`src/rtl/bcd_conv_arbiter.sv`:
```
// Shares one serial binary-to-BCD converter among N_REQ requesters with round-robin grant.
// Define BCD_CONV_ARB_FIXED_PRIO_EN for fixed priority (lowest index wins, no rotating pointer).
module bcd_conv_arbiter #(
   parameter int N_REQ    = 4,
   parameter int BIN_W    = 24,
   parameter int BCD_W    = 32,
   parameter int CONV_LAT = 25,
   parameter int ID_W     = (N_REQ > 1) ? $clog2(N_REQ) : 1
) (
   input  logic                   clock,
   input  logic                   a_rst_n,
   input  logic [N_REQ-1:0]       req,
   input  logic [N_REQ*BIN_W-1:0] bin_in,
   output logic [N_REQ-1:0]       ack,
   output logic [BCD_W-1:0]       bcd_out,
   output logic [ID_W-1:0]        bcd_id,
   output logic                   busy,
   output logic                   conv_load,
   output logic [BIN_W-1:0]       conv_bin,
   input  logic [BCD_W-1:0]       conv_bcd
);
   localparam int CNT_W = $clog2(CONV_LAT + 1);
   localparam logic [CNT_W-1:0] CNT_LAST = CNT_W'(CONV_LAT - 1);

   typedef enum logic [1:0] {
      S_IDLE = 2'd0,
      S_LOAD = 2'd1,
      S_BUSY = 2'd2,
      S_DONE = 2'd3
   } state_t;

   state_t             state_q, state_d;
   logic [CNT_W-1:0]   cnt_q, cnt_d;
   logic [ID_W-1:0]    id_q, id_d;
   logic [BIN_W-1:0]   conv_bin_q, conv_bin_d;
   logic               conv_load_q, conv_load_d;
   logic               busy_q, busy_d;
   logic [N_REQ-1:0]   ack_q, ack_d;
   logic [BCD_W-1:0]   bcd_out_q, bcd_out_d;
   logic [ID_W-1:0]    bcd_id_q, bcd_id_d;
   logic [ID_W-1:0]    gnt_s;
   logic [BIN_W-1:0]   sel_bin_s;
`ifdef BCD_CONV_ARB_FIXED_PRIO_EN
`else
   logic [ID_W-1:0]    rr_ptr_q, rr_ptr_d;
`endif

   // First requester at or after ptr, wrapping past N_REQ-1 back to 0.
   function automatic logic [ID_W-1:0] pick(input logic [N_REQ-1:0] r, input logic [ID_W-1:0] ptr);
      logic [ID_W-1:0] w;
      logic [ID_W-1:0] idx;
      logic            found;
      w     = '0;
      found = 1'b0;
      for (int k = 0; k < N_REQ; k++) begin
         idx   = ID_W'((int'(ptr) + k) % N_REQ);
         w     = (!found && r[idx]) ? idx : w;
         found = found | r[idx];
      end
      return w;
   endfunction

   // Arbitration and operand selection
   always_comb begin
`ifdef BCD_CONV_ARB_FIXED_PRIO_EN
      gnt_s = pick(req, '0);
`else
      gnt_s = pick(req, rr_ptr_q);
`endif
      sel_bin_s = '0;
      for (int i = 0; i < N_REQ; i++) begin
         sel_bin_s = (gnt_s == ID_W'(i)) ? bin_in[i*BIN_W +: BIN_W] : sel_bin_s;
      end
   end

   // FSM state register
   always_ff @(posedge clock or negedge a_rst_n) begin
      if (!a_rst_n) begin
         state_q <= S_IDLE;
      end else begin
         state_q <= state_d;
      end
   end

   // FSM next-state logic
   always_comb begin
      state_d = state_q;
      case (state_q)
         S_IDLE: begin
            if (|req) state_d = S_LOAD;
            else      state_d = S_IDLE;
         end
         S_LOAD: state_d = S_BUSY;
         S_BUSY: begin
            if (cnt_q == CNT_LAST) state_d = S_DONE;
            else                   state_d = S_BUSY;
         end
         S_DONE:  state_d = S_IDLE;
         default: state_d = S_IDLE;
      endcase
   end

   // FSM output and datapath next values; every output is a flop so load/ack are glitch-free
   always_comb begin
      cnt_d       = cnt_q;
      id_d        = id_q;
      conv_bin_d  = conv_bin_q;
      conv_load_d = 1'b0;
      busy_d      = busy_q;
      ack_d       = '0;
      bcd_out_d   = bcd_out_q;
      bcd_id_d    = bcd_id_q;
`ifdef BCD_CONV_ARB_FIXED_PRIO_EN
`else
      rr_ptr_d    = rr_ptr_q;
`endif
      case (state_q)
         S_IDLE: begin
            if (|req) begin
               id_d        = gnt_s;
               conv_bin_d  = sel_bin_s;
               conv_load_d = 1'b1;
               busy_d      = 1'b1;
            end else begin
               busy_d      = 1'b0;
            end
         end
         S_LOAD: cnt_d = '0;
         S_BUSY: begin
            cnt_d = cnt_q + CNT_W'(1);
            if (cnt_q == CNT_LAST) begin
               bcd_out_d = conv_bcd;
               bcd_id_d  = id_q;
               ack_d     = N_REQ'(1'b1) << id_q;
            end else begin
               ack_d     = '0;
            end
         end
         S_DONE: begin
            busy_d = 1'b0;
`ifdef BCD_CONV_ARB_FIXED_PRIO_EN
`else
            rr_ptr_d = (id_q == ID_W'(N_REQ - 1)) ? '0 : (id_q + ID_W'(1));
`endif
         end
         default: busy_d = 1'b0;
      endcase
   end

   // Datapath and output registers
   always_ff @(posedge clock or negedge a_rst_n) begin
      if (!a_rst_n) begin
         cnt_q       <= '0;
         id_q        <= '0;
         conv_bin_q  <= '0;
         conv_load_q <= 1'b0;
         busy_q      <= 1'b0;
         ack_q       <= '0;
         bcd_out_q   <= '0;
         bcd_id_q    <= '0;
`ifdef BCD_CONV_ARB_FIXED_PRIO_EN
`else
         rr_ptr_q    <= '0;
`endif
      end else begin
         cnt_q       <= cnt_d;
         id_q        <= id_d;
         conv_bin_q  <= conv_bin_d;
         conv_load_q <= conv_load_d;
         busy_q      <= busy_d;
         ack_q       <= ack_d;
         bcd_out_q   <= bcd_out_d;
         bcd_id_q    <= bcd_id_d;
`ifdef BCD_CONV_ARB_FIXED_PRIO_EN
`else
         rr_ptr_q    <= rr_ptr_d;
`endif
      end
   end

   assign ack       = ack_q;
   assign bcd_out   = bcd_out_q;
   assign bcd_id    = bcd_id_q;
   assign busy      = busy_q;
   assign conv_load = conv_load_q;
   assign conv_bin  = conv_bin_q;

endmodule
```
`config.mk`:
```
export PLATFORM = asap7
export DESIGN_NAME = bcd_conv_arbiter
export DESIGN_NICKNAME = d
export VERILOG_FILES = /design/src/rtl/bcd_conv_arbiter.sv
export SDC_FILE = /design/constraint.sdc
export NUM_CORES = 1
export LEC_CHECK = 0
export ABC_AREA = 1
export BUFFER_PORTS_ARGS = -buffer_cell BUFx2_ASAP7_75t_R
export CELL_PAD_IN_SITES_DETAIL_PLACEMENT = 0
export CELL_PAD_IN_SITES_GLOBAL_PLACEMENT = 2
export CORE_MARGIN = 1.2
export CORE_UTILIZATION = 30
export CORNER = WC
export CTS_CLUSTER_SIZE = 12
export DETAILED_ROUTE_END_ITERATION = 12
export PLACE_DENSITY_LB_ADDON = 0.12
export SLEW_MARGIN = 25
export SYNTH_ARGS = -nofsm -noshare
export SYNTH_HDL_FRONTEND = slang
export SYNTH_SLANG_ARGS = --single-unit
export TNS_END_PERCENT = 5
```
`constraint.sdc`:
```
# times in ps, capacitances in fF
create_clock -name clock -period 940 [get_ports clock]
set_input_delay 188 -clock clock [delete_from_list [all_inputs] [get_ports clock]]
set_output_delay 188 -clock clock [all_outputs]
set_load 2 [all_outputs]
```
==> metrics.md, run 1 <==
| Metric | Value |
|---|---|
| Die X | `18.86 µm` |
| CTS max path bufs | `2` |
| Seq/Total Area, Yosys | `0.3497` |
| WS Path Type | `reg -> reg` |
| Cts repair resizes | `0` |
| Setup TNS Final | `0 ps` |
| HP Class | `reg -> reg` |
| Clock skew | `7.608 ps` |
| Hold Slack | `81.95 ps` |
| Num Clock Sinks | `75` |
| WP data required | `1004 ps` |
| Area Overhead vs Synth | `24.42%` |
| Clock Pin Slew Worst Setup and Hold Paths | `39 ps` |
| Clk root buf | `BUFx4` |
| First-pass GRT wire length | `3.225 mm` |
| Fmax | `1291 MHz` |
| Crit path arrival time | `838 ps` |
| GRT Residual Overflow | `0` |
| M4 routed WL | `198 µm` |
| Switch share | `0.5498` |
| Top FF cell, synth | `DFFASRHQNx1` |
| Run status | `completed` |
| CORE AREA | `265.9 µm²` |
| Diodes inserted | `0` |
| Combinational power share | `0.744` |
| Synth top cells by count | `INVx1, DFFASRHQNx1, NOR3x1` |
| Pwr Total | `567.4 µW` |
| Die span in y | `18.86 µm` |
| Final ANT Viol Nets | `0` |
| Tcrit/Tclk final | `0.8239` |
| Syn Inst Count | `626` |
| Crit path top cell by count | `NAND2x1` |
| Post-synth ARST share | `1.000` |
| Crit path max-delay family | `simple AND/OR/NAND/NOR gates` |
| Post-CTS Hold Fix Bufs | `0` |
| DRT iter0 DRCs | `54` |
| I/O Buffers | `197` |
| Clock power frac | `0.083` |
| Max stage delay on crit path | `176 ps` |
| CP Launch Type | `register` |
| Pleak | `961.2 nW` |
| Insertion delay to the later sink of the worst-skew pair | `94 ps` |
| Top-count cell post-synth | `INVx1` |
| H-tree lvl count | `3` |
| CP cell instances | `NAND2x1 > INVx1 > OAI21x1 > NAND2x1 > NOR2x2 > NAND2x1 > OAI21x1 > BUFx5 > NAND2x1 > OA21x2 > AOI21x1` |
| Area leader, netlist | `DFFASRHQNx1` |
| Yosys reg bits | `75` |
| Period minus WS final | `774.5 ps` |
| Vias | `5,896` |
| Crit-path slowest cell | `DFFASRHQNx1` |
| Max-slew violation count | `0` |
| Largest net degree at the start of global routing | `44` |
| Via-per-instance ratio | `5.838` |
| Gr usage total | `0.07029` |
| Post-DP HPWL | `1.660 mm` |
| DIE AREA | `355.8 µm²` |
| GPL Wtd Cong | `0.5594` |
| Crit path buffers/inverters | `2` |
| DRC violations left | `0` |
| Final net count | `1,020` |
| Final setup fails | `0` |
| Share of the synthesized area in the top cell type | `0.3497` |
| Slew HR | `0.3406` |
| CTS tree | `done` |
| Vias in the first global route | `5,698` |
| CTS buffer count | `9` |
| Setup crit end kind | `register` |
| Final hold viol count | `0` |
| Post-Syn Area | `81.31 µm²` |
| Synth warn | `1` |
| Starting Density | `0.3058` |
| Num ports | `198` |
| M2 Routed Length | `872 µm` |
| Syn_area_per_cell | `0.1299 µm²` |
| Share of layout cells above drive strength 1 | `0.3213` |
| Top post-synthesis cells by area | `DFFASRHQNx1, NOR3x1, INVx1, NOR3x2, NOR2x1` |
| Filler cell count | `1,481` |
| Routed wire per std cell | `2.048 µm` |
| Slew at the pin closest to its max-slew limit | `211.0 ps` |
| Post-CTS setup buffers | `0` |
| Flop pwr share | `0.173` |
| Sw Pwr | `312.0 µW` |
| # rows | `60` |
| Worst VDD drop | `3181 µV` |
| DP Area | `99.60 µm²` |
| Critical path peak fanout | `26` |
| Final Routed Wirelength | `2.068 mm` |
| Int Pwr | `254.5 µW` |
| Drt pass-1 iters | `3` |
| Unrepaired setup endpoints after global routing | `false` |
| Power per cell area | `5609 nW/µm²` |
| Wire length on M3 | `901 µm` |
| Fin area | `101.2 µm²` |
| Max Cap Violations | `0` |
| Synth cell types | `29` |
==> final cells by class <==
class | count | area [µm²] | share of cell area
multi-input combinational | 330 | 40.77 | 0.4029
sequential | 75 | 28.43 | 0.2810
timing repair buffer | 210 | 15.48 | 0.1530
inverter | 185 | 8.136 | 0.08041
tap | 120 | 3.499 | 0.03459
tie | 75 | 3.281 | 0.03243
clock buffer | 10 | 1.123 | 0.01110
clock inverter | 5 | 0.4520 | 0.004467
==> metal layers <==
metal	share of wire	track usage	up-vias
M7	0	0	-
M6	0	0	0
M5	0.045	0.02620	0
M4	0.096	0.03182	97
M3	0.44	0.1277	308
M2	0.42	0.1611	3139
M1	-	-	2352
==> power by group through the flow <==
stage	combinational [mW]	clock [mW]	sequential, mW
2_1_floorplan	0.405	0	0.0947
3_3_place_gp	0.427	0	0.0999
3_5_place_dp	0.429	0	0.100
4_1_cts	0.430	0.0488	0.0982
5_1_grt	0.449	0.0512	0.0993
6_report	0.422	0.0473	0.0981
==> stage by stage <==
step                utilization  worst slack [ps]  std cells
floorplan                     -             346.9        700
global placement         0.3745             168.0        995
detailed placement       0.3745             162.5        995
CTS                      0.3804             166.0       1010
global route             0.3804             132.6       1010
finish                   0.3804             165.5       1010
==> final timing paths <==
kind,startpoint,depth (start not counted),end,slack [ps]
min in group asynchronous,a_rst_n,1,bcd_out[19]$_DFFE_PN0P_,102
setup / recovery,rr_ptr_q[0]$_DFFE_PN0P_,11,conv_bin[15]$_DFFE_PN0P_,166
hold reg to reg,cnt_q[4]$_DFFE_PN0P_,1,cnt_q[4]$_DFFE_PN0P_,82
max in group asynchronous,a_rst_n,2,state_q[0]$_DFF_PN0_,645
hold / removal,cnt_q[4]$_DFFE_PN0P_,1,cnt_q[4]$_DFFE_PN0P_,82
setup reg to reg,rr_ptr_q[0]$_DFFE_PN0P_,11,conv_bin[15]$_DFFE_PN0P_,166
==> sequential cells by signal, summed over array words and instances, names as in the netlist <==
register / flops
state_q: 2
conv_bin: 24
conv_load: 1
id_q: 2
bcd_out: 32
cnt_q: 5
bcd_id: 2
ack: 4
busy: 1
rr_ptr_q: 2
==> cell families after synthesis <==
family,synth area share
buffers and inverters,0.1485
and+or+nand+nor,0.3360
AOI/OAI and AO/OA,0.1592
DFF,0.3497
xor gates and xnor gates,0.006096
other,0.0005379
==> layout by cell type (no fill, tap or decap), drive strengths merged <==
cell type / Yosys / routed
TIEHI: 1 / 75
AOI211: 3 / 3
OA21: 27 / 27
DFFASRHQN: 75 / 75
AO21: 41 / 41
AND3: 36 / 36
AO32: 1 / 1
INV: 185 / 190
XNOR2: 1 / 1
AOI21: 34 / 34
AO22: 1 / 1
NOR3: 93 / 93
AND2: 8 / 8
BUF: 35 / 220
NAND2: 18 / 18
XOR2: 2 / 2
NOR2: 47 / 47
OR4: 2 / 2
OAI21: 16 / 16
Power figures use the tool's default switching activity.
==> run 2: changes to the inputs <==
==> constraint.sdc (replaced) <==
# times in ps, capacitances in fF
create_clock -name clock -period 730 [get_ports clock]
set_input_delay 146 -clock clock [delete_from_list [all_inputs] [get_ports clock]]
set_output_delay 146 -clock clock [all_outputs]
set_load 2 [all_outputs]
==> metrics.md, run 2 (synthesized netlist as in run 1, its figures left out) <==
| Metric | Value |
|---|---|
| Largest net degree at the start of global routing | `40 (-9.1%)` |
| I/O Buffers | `197 (unchanged)` |
| Die span in y | `18.86 µm (unchanged)` |
| Clock Pin Slew Worst Setup and Hold Paths | `38 ps (about the same)` |
| Routed wire per std cell | `2.014 µm (-1.7%)` |
| Share of layout cells above drive strength 1 | `0.3326 (+0.01125)` |
| Hold Slack | `73.77 ps (-8.173 ps)` |
| Cts repair resizes | `0 (unchanged)` |
| Vias in the first global route | `5,987 (+5.1%)` |
| Critical path peak fanout | `15 (-42%)` |
| Diodes inserted | `0 (unchanged)` |
| H-tree lvl count | `3 (unchanged)` |
| WP data required | `796 ps (-208 ps)` |
| DIE AREA | `355.8 µm² (unchanged)` |
| Setup TNS Final | `0 ps (unchanged)` |
| Final Util | `0.3875 (+0.007072)` |
| Tcrit/Tclk final | `0.9168 (+0.09289)` |
| CORE AREA | `265.9 µm² (unchanged)` |
| RR Startpoint | `rr_ptr_q[0]$_DFFE_PN0P_` |
| Post-DP HPWL | `1.675 mm (+0.93%)` |
| CTS buffer count | `9 (unchanged)` |
| Commonest non-fill, non-tap cell in the layout | `BUFx2` |
| DRT iter0 DRCs | `77 (+43%)` |
| Final ANT Viol Nets | `0 (unchanged)` |
| Max Cap Violations | `0 (unchanged)` |
| Final net count | `1,034 (+1.4%)` |
| DP Area | `101.1 µm² (+1.5%)` |
| CTS tree | `done` |
| CTS max path bufs | `2 (unchanged)` |
| Area Overhead vs Synth | `26.73%` |
| Post-CTS Hold Fix Bufs | `0 (unchanged)` |
| Post-CTS setup buffers | `0 (unchanged)` |
| Crit path arrival time | `735 ps (-103 ps)` |
| Capturing point of the worst reg2reg path | `conv_bin[1]$_DFFE_PN0P_` |
| Power per cell area | `7506 nW/µm² (+34%)` |
| Die X | `18.86 µm (unchanged)` |
| Gr usage total | `0.07040 (+0.0001069)` |
| HP Class | `in -> async` |
| Final Routed Wirelength | `2.064 mm (-0.19%)` |
| Starting Density | `0.3058 (unchanged)` |
| First-pass GRT wire length | `3.216 mm (-0.28%)` |
| Non-filler cells, final | `1,025 (+1.5%)` |
| Slew at the pin closest to its max-slew limit | `193.1 ps (-17.88 ps)` |
| GRT Residual Overflow | `0 (unchanged)` |
| Slew HR | `0.3965 (+0.05588)` |
| Fin area | `103.1 µm² (+1.9%)` |
| Pleak | `999.0 nW (+3.9%)` |
| Fmax | `1494 MHz (+16%)` |
| WS Path Type | `reg -> reg` |
| Drt pass-1 iters | `3 (unchanged)` |
| Num Clock Sinks | `75 (unchanged)` |
| Run status | `completed` |
| Final hold viol count | `0 (unchanged)` |
| R2r setup slk | `61 ps (-105 ps)` |
| Clock skew | `6.813 ps (-0.7958 ps)` |
| # rows | `60 (unchanged)` |
| Period minus WS final | `669.3 ps (-105.2 ps)` |
| Clk root buf | `BUFx4` |
| CP Launch Type | `register` |
| GPL Wtd Cong | `0.5429 (-2.9%)` |
| Insertion delay to the later sink of the worst-skew pair | `94 ps (about the same)` |
| DRC violations left | `0 (unchanged)` |
| DP Cell Count | `1,007 (+1.2%)` |
| Num ports | `198 (unchanged)` |
| Unrepaired setup endpoints after global routing | `false` |
| Setup crit end kind | `register` |
| R2R depth | `13 (+2)` |
| Max-slew violation count | `0 (unchanged)` |
| Via-per-instance ratio | `5.899 (+1.0%)` |
| Leading cell types in the layout, fill and taps excluded | `BUFx2, INVx1, DFFASRHQNx1, TIEHIx1, NOR3x1` |
| Largest register FFs | `32 (unchanged)` |
| Vias | `6,046 (+2.5%)` |
| Worst VDD drop | `2480 µV (-22%)` |
| Final setup fails | `0 (unchanged)` |
[run 2: stage by stage]
step / total power [mW] / worst slack, ps
finish: 0.7735 / 60.73
global route: 0.8140 / 26.64
CTS: 0.7786 / 53.93
detailed placement: 0.7149 / 50.00
global placement: 0.7108 / 60.83
floorplan: 0.6427 / 178.9
[run 2: power by group]
part           internal [mW]  switching [mW]
combinational          0.222           0.365
clock                 0.0282          0.0354
sequential             0.110          0.0119
total                  0.360           0.412
[run 2: how the worst max path moves through the flow]
stage / start / end / slack [ps] / cells past startpoint
after global routing: rr_ptr_q[0]$_DFFE_PN0P_ / conv_bin[1]$_DFFE_PN0P_ / 27 / 13
after floorplan: req[2] / conv_bin[2]$_DFFE_PN0P_ / 179 / 12
after CTS: rr_ptr_q[0]$_DFFE_PN0P_ / conv_bin[14]$_DFFE_PN0P_ / 54 / 10
final: rr_ptr_q[0]$_DFFE_PN0P_ / conv_bin[1]$_DFFE_PN0P_ / 61 / 13
after global placement: req[2] / conv_bin[1]$_DFFE_PN0P_ / 61 / 11
after detailed placement: req[2] / conv_bin[4]$_DFFE_PN0P_ / 50 / 11
[run 2: routing by layer]
metal | part of all wire | up-vias | wire [µm] | track usage
M1 | - | 2375 | - | -
M2 | 0.42 | 3243 | 869 | 0.1622
M3 | 0.44 | 327 | 907 | 0.1301
M4 | 0.090 | 101 | 186 | 0.02826
M5 | 0.048 | 0 | 100 | 0.02609
M6 | 0 | 0 | 0 | 0
M7 | 0 | - | 0 | 0
[run 2: cell type report]
type	count	area, µm²
well taps	120	3.499
clock buffers	11	1.298
tie cells	75	3.281
multi-input cells	330	40.77
fillers	1474	162.9
inverters	185	8.136
clock inverters	5	0.4228
repair buffers	224	17.22
flip-flops and latches	75	28.43
[run 2: worst max-delay path: stages, from the launching register on]
cell	delay, ps
DFFASRHQNx1	89
BUFx3	64
XOR2x1	72
OAI21x1	45
NAND2x2	42
NOR2x2	24
AOI21x1	41
OAI21x1	49
BUFx6f	44
BUFx4f	37
BUFx6f	43
NOR3x1	26
NOR3x1	34
AOI21x1	21
==> run 3: changes to the inputs <==
--- a/config.mk
+++ b/config.mk
@@ -14,7 +14,7 @@
 export CORNER = WC
 export CTS_CLUSTER_SIZE = 12
 export DETAILED_ROUTE_END_ITERATION = 12
-export PLACE_DENSITY_LB_ADDON = 0.12
+export PLACE_DENSITY_LB_ADDON = 0.1
 export SLEW_MARGIN = 25
 export SYNTH_ARGS = -nofsm -noshare
 export SYNTH_HDL_FRONTEND = slang
==> metrics.md, run 3 (synthesized netlist as in run 1, its figures left out) <==
| Metric | Value |
|---|---|
| Crit-path slowest cell | `BUFx5` |
| Final setup fails | `0 (unchanged)` |
| GPL Wtd Cong | `0.5394 (-0.64%)` |
| Max-slew violation count | `0 (unchanged)` |
| Pleak | `973.4 nW (-2.6%)` |
| Flop pwr share | `0.164 (+0.006)` |
| Setup crit end kind | `register` |
| Routed wire per std cell | `2.059 µm (+2.3%)` |
| Int Pwr | `333.6 µW (-7.3%)` |
| DRC violations left | `0 (unchanged)` |
| M4 routed WL | `159 µm (-15%)` |
| CTS max path bufs | `2 (unchanged)` |
| CORE AREA | `265.9 µm² (unchanged)` |
| Diodes inserted | `0 (unchanged)` |
| Setup ws final | `68.35 ps (+7.620 ps)` |
| Slew HR | `0.3816 (-0.01490)` |
| Max stage delay on crit path | `91 ps (+2 ps)` |
| First-pass GRT wire length | `3.262 mm (+1.4%)` |
| Commonest non-fill, non-tap cell in the layout | `BUFx2` |
| I/O Buffers | `197 (unchanged)` |
| Filler cell count | `1,490 (+1.1%)` |
| Num Clock Sinks | `75 (unchanged)` |
| Post-CTS setup buffers | `0 (unchanged)` |
| Share of layout cells above drive strength 1 | `0.3244 (-0.008212)` |
| Sw Pwr | `407.4 µW (-1.2%)` |
| Clk root buf | `BUFx4` |
| Non-filler cells, final | `1,014 (-1.1%)` |
| Worst VDD drop | `3858 µV (+56%)` |
| WS Path Type | `reg -> reg` |
| CTS buffer count | `9 (unchanged)` |
| Area Overhead vs Synth | `25.39%` |
| Clock power frac | `0.086 (+0.004)` |
| H-tree lvl count | `3 (unchanged)` |
| Crit path buffers/inverters | `2 (-2)` |
| Final ANT Viol Nets | `0 (unchanged)` |
| Multi-input gate area | `40.77 µm² (unchanged)` |
| CP cell instances | `BUFx3 > XOR2x1 > OAI21x1 > NAND2x2 > NOR2x2 > AOI21x1 > OAI21x1 > BUFx5 > NOR3x1 > NOR3x1 > AOI21x1` |
| Largest net degree at the start of global routing | `40 (unchanged)` |
| Period minus WS final | `661.7 ps (-7.620 ps)` |
| RR Startpoint | `rr_ptr_q[0]$_DFFE_PN0P_` |
| Post-CTS Hold Fix Bufs | `0 (unchanged)` |
| Post-DP HPWL | `1.664 mm (-0.67%)` |
| Pwr Total | `742.0 µW (-4.1%)` |
| Tcrit/Tclk final | `0.9064 (-0.01044)` |
| DP Cell Count | `998 (-0.89%)` |
| Unrepaired setup endpoints after global routing | `false` |
| Register Area | `28.43 µm² (unchanged)` |
| Run status | `completed` |
| WP data required | `795 ps (about the same)` |
| Die X | `18.86 µm (unchanged)` |
| Clock Pin Slew Worst Setup and Hold Paths | `39 ps (about the same)` |
| CTS tree | `done` |
| M2 Routed Length | `916 µm (+5.4%)` |
| Vias | `6,004 (-0.69%)` |
| Num ports | `198 (unchanged)` |
| R2r setup slk | `68 ps (+8 ps)` |
| Crit path max-delay family | `compound AO/OA/AOI/OAI gates` |
| Insertion delay to the later sink of the worst-skew pair | `94 ps (about the same)` |
| DRT iter0 DRCs | `134 (+74%)` |
| Clock skew | `5.763 ps (-1.049 ps)` |
| Capturing point of the worst reg2reg path | `conv_bin[6]$_DFFE_PN0P_` |
| Largest register FFs | `32 (unchanged)` |
| Gr usage total | `0.07108 (+0.0006836)` |
| Setup TNS Final | `0 ps (unchanged)` |
| Starting Density | `0.3058 (unchanged)` |
| Die span in y | `18.86 µm (unchanged)` |
| R2R depth | `11 (-2)` |
| DIE AREA | `355.8 µm² (unchanged)` |
| Final net count | `1,023 (-1.1%)` |
| Max Cap Violations | `0 (unchanged)` |
| Cts repair resizes | `0 (unchanged)` |
| Power per cell area | `7277 nW/µm² (-3.0%)` |
| Critical path peak fanout | `16 (+1)` |
| Slew at the pin closest to its max-slew limit | `197.9 ps (+4.767 ps)` |
| # rows | `60 (unchanged)` |
| GRT Residual Overflow | `0 (unchanged)` |
| Switch share | `0.5491 (+0.01586)` |
| Combinational power share | `0.750 (-0.010)` |
| Crit path arrival time | `727 ps (-8 ps)` |
| Leading cell types in the layout, fill and taps excluded | `BUFx2, INVx1, DFFASRHQNx1, TIEHIx1, NOR3x1` |
| CP Launch Type | `register` |
| Wire length on M3 | `928 µm (+2.3%)` |
| Fmax | `1511 MHz (+1.2%)` |
| HP Class | `in -> async` |
| Final Routed Wirelength | `2.088 mm (+1.2%)` |
| Via-per-instance ratio | `5.921 (+0.38%)` |
| Final hold viol count | `0 (unchanged)` |
| Vias in the first global route | `5,800 (-3.1%)` |
| Pre-CTS WS | `70.35 ps (+20.36 ps)` |
| Drt pass-1 iters | `3 (unchanged)` |
[run 3: final cells by class]
cell class | count | share of cell area
Inverter | 185 | 0.07979
Timing Repair Buffer | 213 | 0.1564
Multi-Input combinational cell | 330 | 0.3998
Clock inverter | 6 | 0.007579
Clock buffer | 10 | 0.01101
Sequential cell | 75 | 0.2789
Tie cell | 75 | 0.03218
Tap cell | 120 | 0.03432
[run 3: worst max-delay path by stage]
stage	from	end	slack (ps)	cells past startpoint
after global placement	req[2]	conv_bin[7]$_DFFE_PN0P_	78	12
after floorplan	req[2]	conv_bin[2]$_DFFE_PN0P_	179	12
after global routing	rr_ptr_q[0]$_DFFE_PN0P_	conv_bin[13]$_DFFE_PN0P_	42	11
final	rr_ptr_q[0]$_DFFE_PN0P_	conv_bin[6]$_DFFE_PN0P_	68	11
after CTS	rr_ptr_q[0]$_DFFE_PN0P_	conv_bin[6]$_DFFE_PN0P_	69	11
after detailed placement	req[2]	conv_bin[6]$_DFFE_PN0P_	70	12
[run 3: per-stage QoR]
step / util / cell area, µm² / hold slack [ps]
final: 0.3834 / 102.0 / 62.49
after global routing: 0.3834 / 102.0 / 59.34
after CTS: 0.3834 / 102.0 / 65.57
after detailed placement: 0.3763 / 100.1 / 84.50
after global placement: 0.3763 / 100.1 / 82.37
after floorplan: - / 84.55 / 79.06
[run 3: power groups by stage]
stage               registers, mW  logic [mW]  clock network (mW)
floorplan                   0.122       0.521                   0
global placement            0.124       0.561                   0
detailed placement          0.125       0.563                   0
CTS                         0.122       0.564              0.0658
global route                0.123       0.592              0.0691
finish                      0.122       0.556              0.0638
[run 3: routing by layer]
| metal | part of all wire | track usage | up-vias |
|---|---|---|---|
| M7 | 0 | 0 | - |
| M6 | 0 | 0 | 0 |
| M5 | 0.040 | 0.02319 | 0 |
| M4 | 0.076 | 0.02524 | 94 |
| M3 | 0.44 | 0.1301 | 308 |
| M2 | 0.44 | 0.1710 | 3249 |
| M1 | - | - | 2353 |
